File: src/rtl/rs_bank.sv
// Reservation station bank: holds dispatched ops until both operands are
// available, snoops the CDB for wakeup, and issues the oldest ready entry.
module rs_bank #(
    parameter int RS_DEPTH      = 4,
    parameter int TAG_BITS      = 5,
    parameter int XLEN          = 32,
    parameter int ALU_FUNC_BITS = 4
) (
    input  logic                          clock,
    input  logic                          reset,
    input  logic                          disp_valid,
    input  logic [TAG_BITS-1:0]           disp_rob_tag,
    input  logic [XLEN-1:0]               disp_opa,
    input  logic [XLEN-1:0]               disp_opb,
    input  logic                          disp_opa_valid,
    input  logic                          disp_opb_valid,
    input  logic [TAG_BITS-1:0]           disp_opa_tag,
    input  logic [TAG_BITS-1:0]           disp_opb_tag,
    input  logic [ALU_FUNC_BITS-1:0]      disp_alu_func,
    input  logic [31:0]                   disp_npc,
    input  logic                          disp_rd_mem,
    input  logic                          disp_wr_mem,
    output logic                          disp_ready,
    output logic [$clog2(RS_DEPTH):0]     free_count,
    input  logic                          cdb_valid,
    input  logic [TAG_BITS-1:0]           cdb_tag,
    input  logic [XLEN-1:0]               cdb_data,
    output logic                          issue_valid,
    output logic [XLEN-1:0]               issue_opa,
    output logic [XLEN-1:0]               issue_opb,
    output logic [TAG_BITS-1:0]           issue_rob_tag,
    output logic [ALU_FUNC_BITS-1:0]      issue_alu_func,
    output logic [31:0]                   issue_npc,
    output logic                          issue_rd_mem,
    output logic                          issue_wr_mem,
    input  logic                          fu_ready,
    input  logic                          flush
);
    localparam int IW = $clog2(RS_DEPTH);
    localparam int CW = IW + 1;

    typedef struct packed {
        logic                     valid;
        logic [XLEN-1:0]          opa;
        logic [XLEN-1:0]          opb;
        logic                     opa_valid;
        logic                     opb_valid;
        logic [TAG_BITS-1:0]      opa_tag;
        logic [TAG_BITS-1:0]      opb_tag;
        logic [TAG_BITS-1:0]      rob_tag;
        logic [ALU_FUNC_BITS-1:0] func;
        logic [31:0]              npc;
        logic                     rd_mem;
        logic                     wr_mem;
        logic [IW-1:0]            age;     // 0 = oldest; ranks are dense over valid entries
    } entry_t;

    entry_t ents [RS_DEPTH];

    logic          sel_found;
    logic [IW-1:0] sel_idx;
    logic [IW-1:0] sel_age;
    logic [IW-1:0] disp_idx;
    logic [IW-1:0] new_age;
    logic          disp_fire;
    logic          issue_fire;
    logic          byp_a;
    logic          byp_b;
    entry_t        nent;

    // Oldest ready entry: smallest age rank among entries with both operands.
    always_comb begin
        sel_found = 1'b0;
        sel_idx   = '0;
        sel_age   = '0;
        for (int i = 0; i < RS_DEPTH; i++) begin
            if (ents[i].valid && ents[i].opa_valid && ents[i].opb_valid &&
                (!sel_found || ents[i].age < sel_age)) begin
                sel_found = 1'b1;
                sel_idx   = IW'(i);
                sel_age   = ents[i].age;
            end
        end
    end

    always_comb begin
        disp_idx = '0;
        for (int i = RS_DEPTH - 1; i >= 0; i--) begin
            if (!ents[i].valid) disp_idx = IW'(i);
        end
    end

    assign disp_ready  = (free_count != '0);
    assign issue_valid = sel_found;
    assign disp_fire   = disp_valid && disp_ready;
    assign issue_fire  = issue_valid && fu_ready;
    // New entry ranks behind every entry that survives this edge.
    assign new_age     = IW'(CW'(RS_DEPTH) - free_count - CW'(issue_fire));
    assign byp_a       = !disp_opa_valid && cdb_valid && (disp_opa_tag == cdb_tag);
    assign byp_b       = !disp_opb_valid && cdb_valid && (disp_opb_tag == cdb_tag);

    always_comb begin
        nent           = '0;
        nent.valid     = 1'b1;
        nent.opa       = byp_a ? cdb_data : disp_opa;
        nent.opb       = byp_b ? cdb_data : disp_opb;
        nent.opa_valid = disp_opa_valid || byp_a;
        nent.opb_valid = disp_opb_valid || byp_b;
        nent.opa_tag   = disp_opa_tag;
        nent.opb_tag   = disp_opb_tag;
        nent.rob_tag   = disp_rob_tag;
        nent.func      = disp_alu_func;
        nent.npc       = disp_npc;
        nent.rd_mem    = disp_rd_mem;
        nent.wr_mem    = disp_wr_mem;
        nent.age       = new_age;
    end

    always_comb begin
        issue_opa      = '0;
        issue_opb      = '0;
        issue_rob_tag  = '0;
        issue_alu_func = '0;
        issue_npc      = '0;
        issue_rd_mem   = 1'b0;
        issue_wr_mem   = 1'b0;
        if (issue_valid) begin
            issue_opa      = ents[sel_idx].opa;
            issue_opb      = ents[sel_idx].opb;
            issue_rob_tag  = ents[sel_idx].rob_tag;
            issue_alu_func = ents[sel_idx].func;
            issue_npc      = ents[sel_idx].npc;
            issue_rd_mem   = ents[sel_idx].rd_mem;
            issue_wr_mem   = ents[sel_idx].wr_mem;
        end
    end

    always_ff @(posedge clock) begin
        if (reset || flush) begin
            for (int i = 0; i < RS_DEPTH; i++) ents[i].valid <= 1'b0;
            free_count <= CW'(RS_DEPTH);
        end else begin
            for (int i = 0; i < RS_DEPTH; i++) begin
                if (ents[i].valid) begin
                    if (cdb_valid && !ents[i].opa_valid && ents[i].opa_tag == cdb_tag) begin
                        ents[i].opa       <= cdb_data;
                        ents[i].opa_valid <= 1'b1;
                    end
                    if (cdb_valid && !ents[i].opb_valid && ents[i].opb_tag == cdb_tag) begin
                        ents[i].opb       <= cdb_data;
                        ents[i].opb_valid <= 1'b1;
                    end
                    // Close the rank gap left by the issuing entry.
                    if (issue_fire && ents[i].age > sel_age) ents[i].age <= ents[i].age - 1'b1;
                end
            end
            if (issue_fire) ents[sel_idx].valid <= 1'b0;
            if (disp_fire)  ents[disp_idx] <= nent;
            free_count <= free_count - CW'(disp_fire) + CW'(issue_fire);
        end
    end
endmodule

File: config.mk
export PLATFORM = ihp-sg13g2
export DESIGN_NAME = rs_bank
export DESIGN_NICKNAME = d
export VERILOG_FILES = /design/src/rtl/rs_bank.sv
export SDC_FILE = /design/constraint.sdc
export NUM_CORES = 1
export LEC_CHECK = 0
export ABC_AREA = 1
export BUFFER_PORTS_ARGS = -buffer_cell sg13g2_buf_2
export CORE_MARGIN = 20
export CORE_UTILIZATION = 40
export CTS_CLUSTER_SIZE = 6
export DETAILED_ROUTE_END_ITERATION = 12
export HOLD_SLACK_MARGIN = 0.03
export SYNTH_ARGS = -nofsm -noshare
export SYNTH_HDL_FRONTEND = slang
export SYNTH_SLANG_ARGS = --single-unit
File: constraint.sdc
create_clock -name clock -period 3.1 [get_ports clock]
set_input_delay 0.93 -clock clock [delete_from_list [all_inputs] [get_ports clock]]
set_output_delay 0.93 -clock clock [all_outputs]
set_load 0.02 [all_outputs]
## Yosys cells after proc, flatten, opt, wreduce, memory -nomap -nowiden

Memories as Yosys holds them, arrays and structs flattened.
Index checks and enable logic that the tools add are counted.

| storage, ports and cells | value |
|---|---|
| bits in registers | 3 |
| memory bits (writable) | 488 |
| bits of input ports | 162 |
| output and inout bits | 112 |
| logic and storage cells | 164 |
| memories kept | 1 |

Memories:

| name | words | width | rd ports | clocked after Yosys merged registers in | wr ports | line | RTL |
|---|---|---|---|---|---|---|---|
| ents | 4 | 122 | 5 | 0 | 6 | 58 | `entry_t ents [RS_DEPTH];` |

| cells by class | value |
|---|---|
| add/subtract/negate cells | 8 |
| $lt $le $gt $ge | 7 |
| equal/unequal tests | 10 |
| mux-type cells | 80 |
| reductions and logical operators | 57 |

Operators by type and width:

| cell | count |
|---|---|
| $mux 32 | 5 |
| $mux 1 | 63 |
| $eq 5x5->1 | 10 |
| $logic_and 1x1->1 | 37 |
| $mux 2 | 10 |
| $logic_not 1->1 | 13 |
| $gt 2x2->1 | 4 |
| $sub 2x1->2 const B | 4 |
| $logic_or 1x1->1 | 6 |
| $lt 2x2->1 | 3 |
| $mux 5 | 1 |
| $mux 4 | 1 |
| $add 3x1->3 | 1 |
| $reduce_bool 3->1 | 1 |
| $sub 3x1->3 | 1 |
| $sub 1x2->2 const A | 1 |
| $sub 2x1->2 | 1 |

## Longest topological paths before layout

Gate-level depths: netlist of the first run.
An unclocked memory read counts as a cell.

| depth | value |
|---|---|
| depth in word-level cells | 22 |
| gate-level depth with buffers | 30 |
| gate-level depth less buffers | 26 |

## Worst setup path after synthesis of the first run

No wires, ideal clock.

| path | value |
|---|---|
| kind | register to output |
| start point | memory ents[0][121] (netlist name) |
| end point | output issue_opa[0] |
| arrival time | 2.051 ns |
| data required time | 2.170 ns |
| path slack | 0.119 ns |
| cell stages (with the launch flop) | 31 |
| buffers on the path | 6 |
| cell sequence | dfrbpq_1 buf_8 nand2_1 nor2_2 nand2_2 nand2_1 nand2_1 nand2_2 nand2_2 nand2_2 nand2_2 nor2b_2 nand2_2 nand2_2 nand2_2 nand2_1 nand2_1 nor2b_1 nand2_1 nand2_2 nand2_2 buf_8 nand2_2 buf_8 nor2_2 nor2b_2 buf_8 buf_16 buf_8 o21ai_1 a21oi_1 |

RTL lines:

| item | line | RTL |
|---|---|---|
| from (decl) | 58 |  |
| to (decl) | 29 | `output logic [XLEN-1:0] issue_opa,` |

==> results.json, run 1 <==
{
  "reg2regPathDepth": 39,
  "core_sq_um": 115000,
  "worst_path_most_repeated_cell": "nand2_2",
  "yosys_register_bits": 491,
  "slew_headroom_pct": 62.9,
  "drv_fanout": 1,
  "ys_seq_area_share_pct": 51.3,
  "layout_min_cycle_time_ns": 3.70,
  "fin_skew_ns": 0.00777,
  "fp.dieW_microns": 382,
  "leakage_nw": 3680,
  "io_pins": 274,
  "grt_pass1_wl_mm": 194,
  "synth_top_area_share_pct": 51.3,
  "portBuffers": 273,
  "final-hold-violation-count": 0,
  "ant_nets": 0,
  "place_area_sq_um": 54800,
  "synth_largest_area_cell": "dfrbpq_1",
  "clkLatencyLatePin_ns": 0.34,
  "peakVddDrop_mv": 7.96,
  "dp.cells": 4101,
  "cp-end-kind": "output pin",
  "dp.final_hpwl_mm": 101,
  "maxCapViolCount": 0,
  "final_layout_size_suffix_gt1_share_pct": 16.6,
  "rows": 89,
  "reg2reg_to": "ents[0][1]",
  "drt_wl_total_mm": 132,
  "root_buffer": "buf_16",
  "fmax_ghz": 0.270,
  "yosys_most_used_dff": "dfrbpq_1",
  "die_h_microns": 382,
  "hold_path.class": "register to register",
  "track_usage_pct": 11.4,
  "violations": "max-fanout violations, negative setup slack",
  "drt_iter0_markers": 1528,
  "rsz0062_at_grt": "yes",
  "synthesis.area_sq_um": 46900,
  "stdcell_count": 4290,
  "cp.arrival_ns": 2.77,
  "outcome": "complete, but fails checks",
  "clk_pin_slew_ns": 0.02,
  "cts_buffers": 99,
  "ctsHtreeMaxLevel": 4,
  "r2r_start": "ents[0][121]",
  "grt_max_degree": 17,
  "routed-wl-metal3_mm": 60.8,
  "fin_nets": 4439,
  "worst_slack_ns": -0.597,
  "criticalPathCategory": "register to output pin",
  "yosysWarnings": 1,
  "wl_per_cell_microns": 30.7,
  "startpoint": "ents[0][121]",
  "finalMaxSlewViolations": 0,
  "gr-total-overflow": 0,
  "fin_setup_tns_ns": -54.78,
  "synth_cell_type_count": 34,
  "cp.required_ns": 2.17,
  "synthTopCellsByCount": "544 x o21ai_1, 491 x dfrbpq_1, 480 x nor2_1",
  "die_area_sq_um": 146000,
  "initial_core_util_pct": 40.8,
  "via_count": 25700,
  "first_pass_iters": 5,
  "nWellTaps": 0,
  "rrSetupSlack_ns": 0.21,
  "n_antenna_cell": 0,
  "ys_top_cells_by_area": "dfrbpq_1 51%, o21ai_1 11%, a21oi_1 8.6%, nor2_1 7.4%, a22oi_1 6.2%",
  "cts_sinks": 491,
  "grt_pass1_vias": 25800,
  "clock_path_buffers": 3,
  "vias_per_cell": 5.98,
  "powerDensity_nw_per_um2": 305,
  "cts_tree": "done",
  "worst_pin_slew_ns": 0.929,
  "cp_slowest_cell": "dfrbpq_2",
  "postCtsHoldBufs": 0,
  "critPathMaxStageDelay_ns": 0.19,
  "setup_viol_count_final": 107,
  "area_growth_syn_to_layout_pct": 34.5,
  "drc": 0,
  "start_kind": "register",
  "drt-metal2-wl_mm": 62.4,
  "antenna_found_initial": 0,
  "yosysMostFrequentCell": "o21ai_1",
  "path_max_fanout": 8,
  "syn_inst": 3157,
  "timing.final.crit_share_pct": 119,
  "wl_metal4_mm": 8.23,
  "dp_slack_ns": -0.241,
  "gp_congestion": 0.551,
  "critPathCapture": "issue_opb[26]",
  "avgSynthCellArea_sq_um": 14.8,
  "min-delay-start": "ents[2][32]",
  "postLayoutCellArea_sq_um": 63000
}
[per-stage QoR]
stage | util, % | hold slack, ns | power (mW)
2_1_floorplan | - | 0.279 | 11.0
3_3_place_gp | 47.6 | 0.289 | 11.5
3_5_place_dp | 47.6 | 0.291 | 11.5
4_1_cts | 54.3 | 0.300 | 19.2
5_1_grt | 54.8 | 0.309 | 19.8
6_report | 54.8 | 0.298 | 19.2
[flip-flops by register name, indices dropped and copies added (netlist names)]
register,count
ents,488
free_count,3
[how the worst min path moves through the flow]
stage | end | slack, ns | cells past startpoint
global route | ents[1][28] | 0.31 | 2
floorplan | ents[2][10] | 0.28 | 2
CTS | ents[2][16] | 0.30 | 2
detailed placement | ents[2][20] | 0.29 | 2
global placement | ents[2][44] | 0.29 | 2
finish | ents[2][32] | 0.30 | 2
[power breakdown]
group	switching, mW	total (mW)	internal, mW
registers	0.273	9.94	9.66
logic	1.04	1.73	0.689
clock network	2.31	7.58	5.28
[cells in the final DEF (no fill, tap or decap), types with 2 or more instances in the layout]
cell type / netlist / routed
and4_1: 3 / 3
inv_2: 1 / 3
a21oi_1: 445 / 352
a21o_1: 2 / 2
nor2b_2: 2 / 2
nand3_1: 34 / 34
nand4_1: 10 / 10
nor2_2: 2 / 7
dfrbpq_1: 491 / 488
nand2b_2: 1 / 4
xor2_1: 7 / 7
nor3_1: 8 / 8
a22oi_1: 268 / 268
a21oi_2: 1 / 94
nand2_1: 146 / 132
nor4_1: 12 / 12
o21ai_1: 544 / 544
tiehi: 1 / 491
buf_4: 9 / 28
nor2b_1: 7 / 7
buf_8: 19 / 97
buf_1: 241 / 353
nand2_2: 14 / 28
and2_1: 4 / 4
dfrbpq_2: 0 / 3
buf_16: 1 / 142
nand2b_1: 127 / 124
buf_2: 11 / 303
xnor2_1: 14 / 14
nor2_1: 480 / 475
nor3_2: 2 / 2
inv_1: 247 / 245
[cell families (layout without fill, tap and decap cells)]
family,count (synthesis),count (layout),synth area share (%)
and+or+nand+nor,853,853,14.3
xor gates and xnor gates,21,21,0.650
DFF,491,491,51.3
other,1,491,0.0155
muxes,1,1,0.0387
AOI/OAI and AO/OA,1261,1261,25.5
buffers and inverters,529,1172,8.16
[final cells by class]
| class | count | area [sq um] |
|---|---|---|
| fill | 6442 | 52000 |
| timing repair buffer | 810 | 9320 |
| clock inverter | 1 | 5.44 |
| tie | 491 | 3560 |
| sequential | 491 | 24100 |
| inverter | 248 | 1370 |
| clock buffer | 113 | 5130 |
| multi-input combinational | 2136 | 19600 |
[layer usage]
layer | GRT usage, % | vias to the layer above | part of all wire [%]
Metal1 | - | 13000 | -
Metal2 | 26.6 | 11700 | 47
Metal3 | 19.1 | 996 | 46
Metal4 | 0.862 | 20 | 6.3
Metal5 | 0 | - | 0.067
[critical path, delay by kind of cell, from the launching register on]
kind | cells | cell delay (ns)
compound gates | 3 | 0.35
simple gates | 17 | 1.11
buf+inv | 8 | 0.76
flops | 1 | 0.19
[what timing repair did]
action	in CTS	in global routing
endpoints found under the setup margin	107	115
resized for setup	234	85
pin swaps	71	49
setup buffers	97	14
Power figures use the tool's default switching activity.
==> run 2, diff against run 1 <==
- RECOVER_POWER: not set -> 25
==> results.json, run 2 (synthesis results as in run 1) <==
{
  "first_pass_iters": 5,
  "gr-total-overflow": 0,
  "drt_iter0_markers": 1613,
  "maxCapViolCount": 0,
  "use_metal3_pct": 19.1,
  "cp-end-kind": "output pin",
  "clkLatencyLatePin_ns": 0.34,
  "postCtsHoldBufs": 0,
  "ant_nets": 0,
  "drv_fanout": 1,
  "grtUsagemetal2_pct": 26.6,
  "fin_skew_ns": 0.00674,
  "dp.final_hpwl_mm": 101,
  "rows": 89,
  "n_antenna_cell": 0,
  "multi_input_area_sq_um": 19600,
  "ctsHtreeMaxLevel": 4,
  "io_pins": 274,
  "root_buffer": "buf_16",
  "portBuffers": 273,
  "die_h_microns": 382,
  "via_count": 25700,
  "worst_path_most_repeated_cell": "nand2_2",
  "rsz0062_at_grt": "yes",
  "clock_power_share_pct": 39.4,
  "worst_pin_slew_ns": 0.888,
  "p_seq_share_pct": 51.6,
  "final_core_util_pct": 54.8,
  "initial_core_util_pct": 40.8,
  "cts_tree": "done",
  "comb_power_share_pct": 8.9,
  "path_max_fanout": 8,
  "start_kind": "register",
  "drt_wl_total_mm": 132,
  "slew_headroom_pct": 64.6,
  "track_usage_pct": 11.4,
  "grtUsagemetal4_pct": 0.862,
  "vias_per_cell": 5.98,
  "outcome": "complete, but fails checks",
  "reg2regPathDepth": 39,
  "cp.arrival_ns": 2.77,
  "fillCellCount": 6450,
  "fp.dieW_microns": 382,
  "nWellTaps": 0,
  "critPathMaxStageDelay_ns": 0.19,
  "power.total_mw": 19.2,
  "cts_sinks": 491,
  "peakVddDrop_mv": 8.01,
  "dp.cells": 4101,
  "final_cell_mix": "544 x o21ai_1, 491 x tiehi, 488 x dfrbpq_1",
  "stdcell_count": 4290,
  "switching_power_mw": 3.61,
  "reg_top3": "ents: 488 flops, free_count: 3 flops",
  "top_register": "ents",
  "busiest_layer": "Metal2",
  "hold_path.class": "register to register",
  "violations": "max-fanout violations, negative setup slack",
  "whs_ns": 0.298,
  "worst_slack_ns": -0.603,
  "cp_slowest_cell": "dfrbpq_2",
  "antenna_found_initial": 0,
  "final-hold-violation-count": 0,
  "grt_pass1_vias": 25800,
  "wl_per_cell_microns": 30.7,
  "final_layout_size_suffix_gt1_share_pct": 16.4,
  "hold_depth": 2,
  "clock_path_buffers": 3,
  "setup_viol_count_final": 107,
  "dp_slack_ns": -0.241,
  "place_area_sq_um": 54800,
  "swShare_pct": 18.8,
  "core_sq_um": 115000,
  "regArea_sq_um": 24100,
  "area_growth_syn_to_layout_pct": 34.3,
  "gp_congestion": 0.551,
  "cp.required_ns": 2.17,
  "fin_setup_tns_ns": -54.86,
  "layout_commonest_cell": "o21ai_1",
  "fmax_ghz": 0.270,
  "grt_max_degree": 17,
  "die_area_sq_um": 146000,
  "criticalPathCategory": "register to output pin",
  "leakage_nw": 3680,
  "largest_reg_flops": 488,
  "clk_pin_slew_ns": 0.02,
  "postLayoutCellArea_sq_um": 63000,
  "layout_min_cycle_time_ns": 3.70,
  "drc": 0,
  "powerDensity_nw_per_um2": 306,
  "timing.final.crit_share_pct": 119,
  "finalMaxSlewViolations": 0,
  "grt_pass1_wl_mm": 194,
  "fin_nets": 4439,
  "cts_buffers": 99,
  "p_int_mw": 15.6
}
## run 2: cell types whose count changed in the layout (fill, tap and decap cells not counted)
cell / previous run / this run
buf_4: 28 / 27
buf_8: 97 / 94
buf_2: 303 / 297
buf_1: 353 / 363
## run 2: cell type report
type	count	area share, %
multi-input cells	2136	31.1
inverters	248	2.17
repair buffers	810	14.7
clock buffers	113	8.14
tie cells	491	5.66
clock inverters	1	0.00865
flip-flops and latches	491	38.2
## run 2: worst paths after layout
check / start / endpoint / slack (ns)
worst max-delay path: ents[0][121] / issue_opb[26] / -0.60
worst min register to register: ents[0][9] / ents[0][9] / 0.30
worst min-delay path: ents[0][9] / ents[0][9] / 0.30
worst max register to register: ents[0][121] / ents[0][1] / 0.21
## run 2: worst max-delay path, delay by kind of cell (launching register included)
family	cells	cell delay [ns]
buffers and inverters	8	0.76
AND/OR/NAND/NOR	18	1.21
flip-flops	1	0.19
AO/OA/AOI/OAI	2	0.26
## run 2: power by group through the flow
stage / Sequential (mW) / Clock [mW] / Combinational (mW)
final: 9.94 / 7.58 / 1.72
after global routing: 9.99 / 7.88 / 1.92
after CTS: 9.93 / 7.62 / 1.66
after detailed placement: 9.99 / 0 / 1.54
after global placement: 9.97 / 0 / 1.51
after floorplan: 9.90 / 0 / 1.06
## run 2: per-layer routing
layer,up-vias,routed length (microns)
Metal5,-,215
Metal4,19,8340
Metal3,1027,60600
Metal2,11600,62400
Metal1,13000,-
## run 2: timing repair
item                       CTS  global route
resized for setup          234            85
pin swaps                   71            49
setup buffers               97            14
setup endpoints to repair  107           115
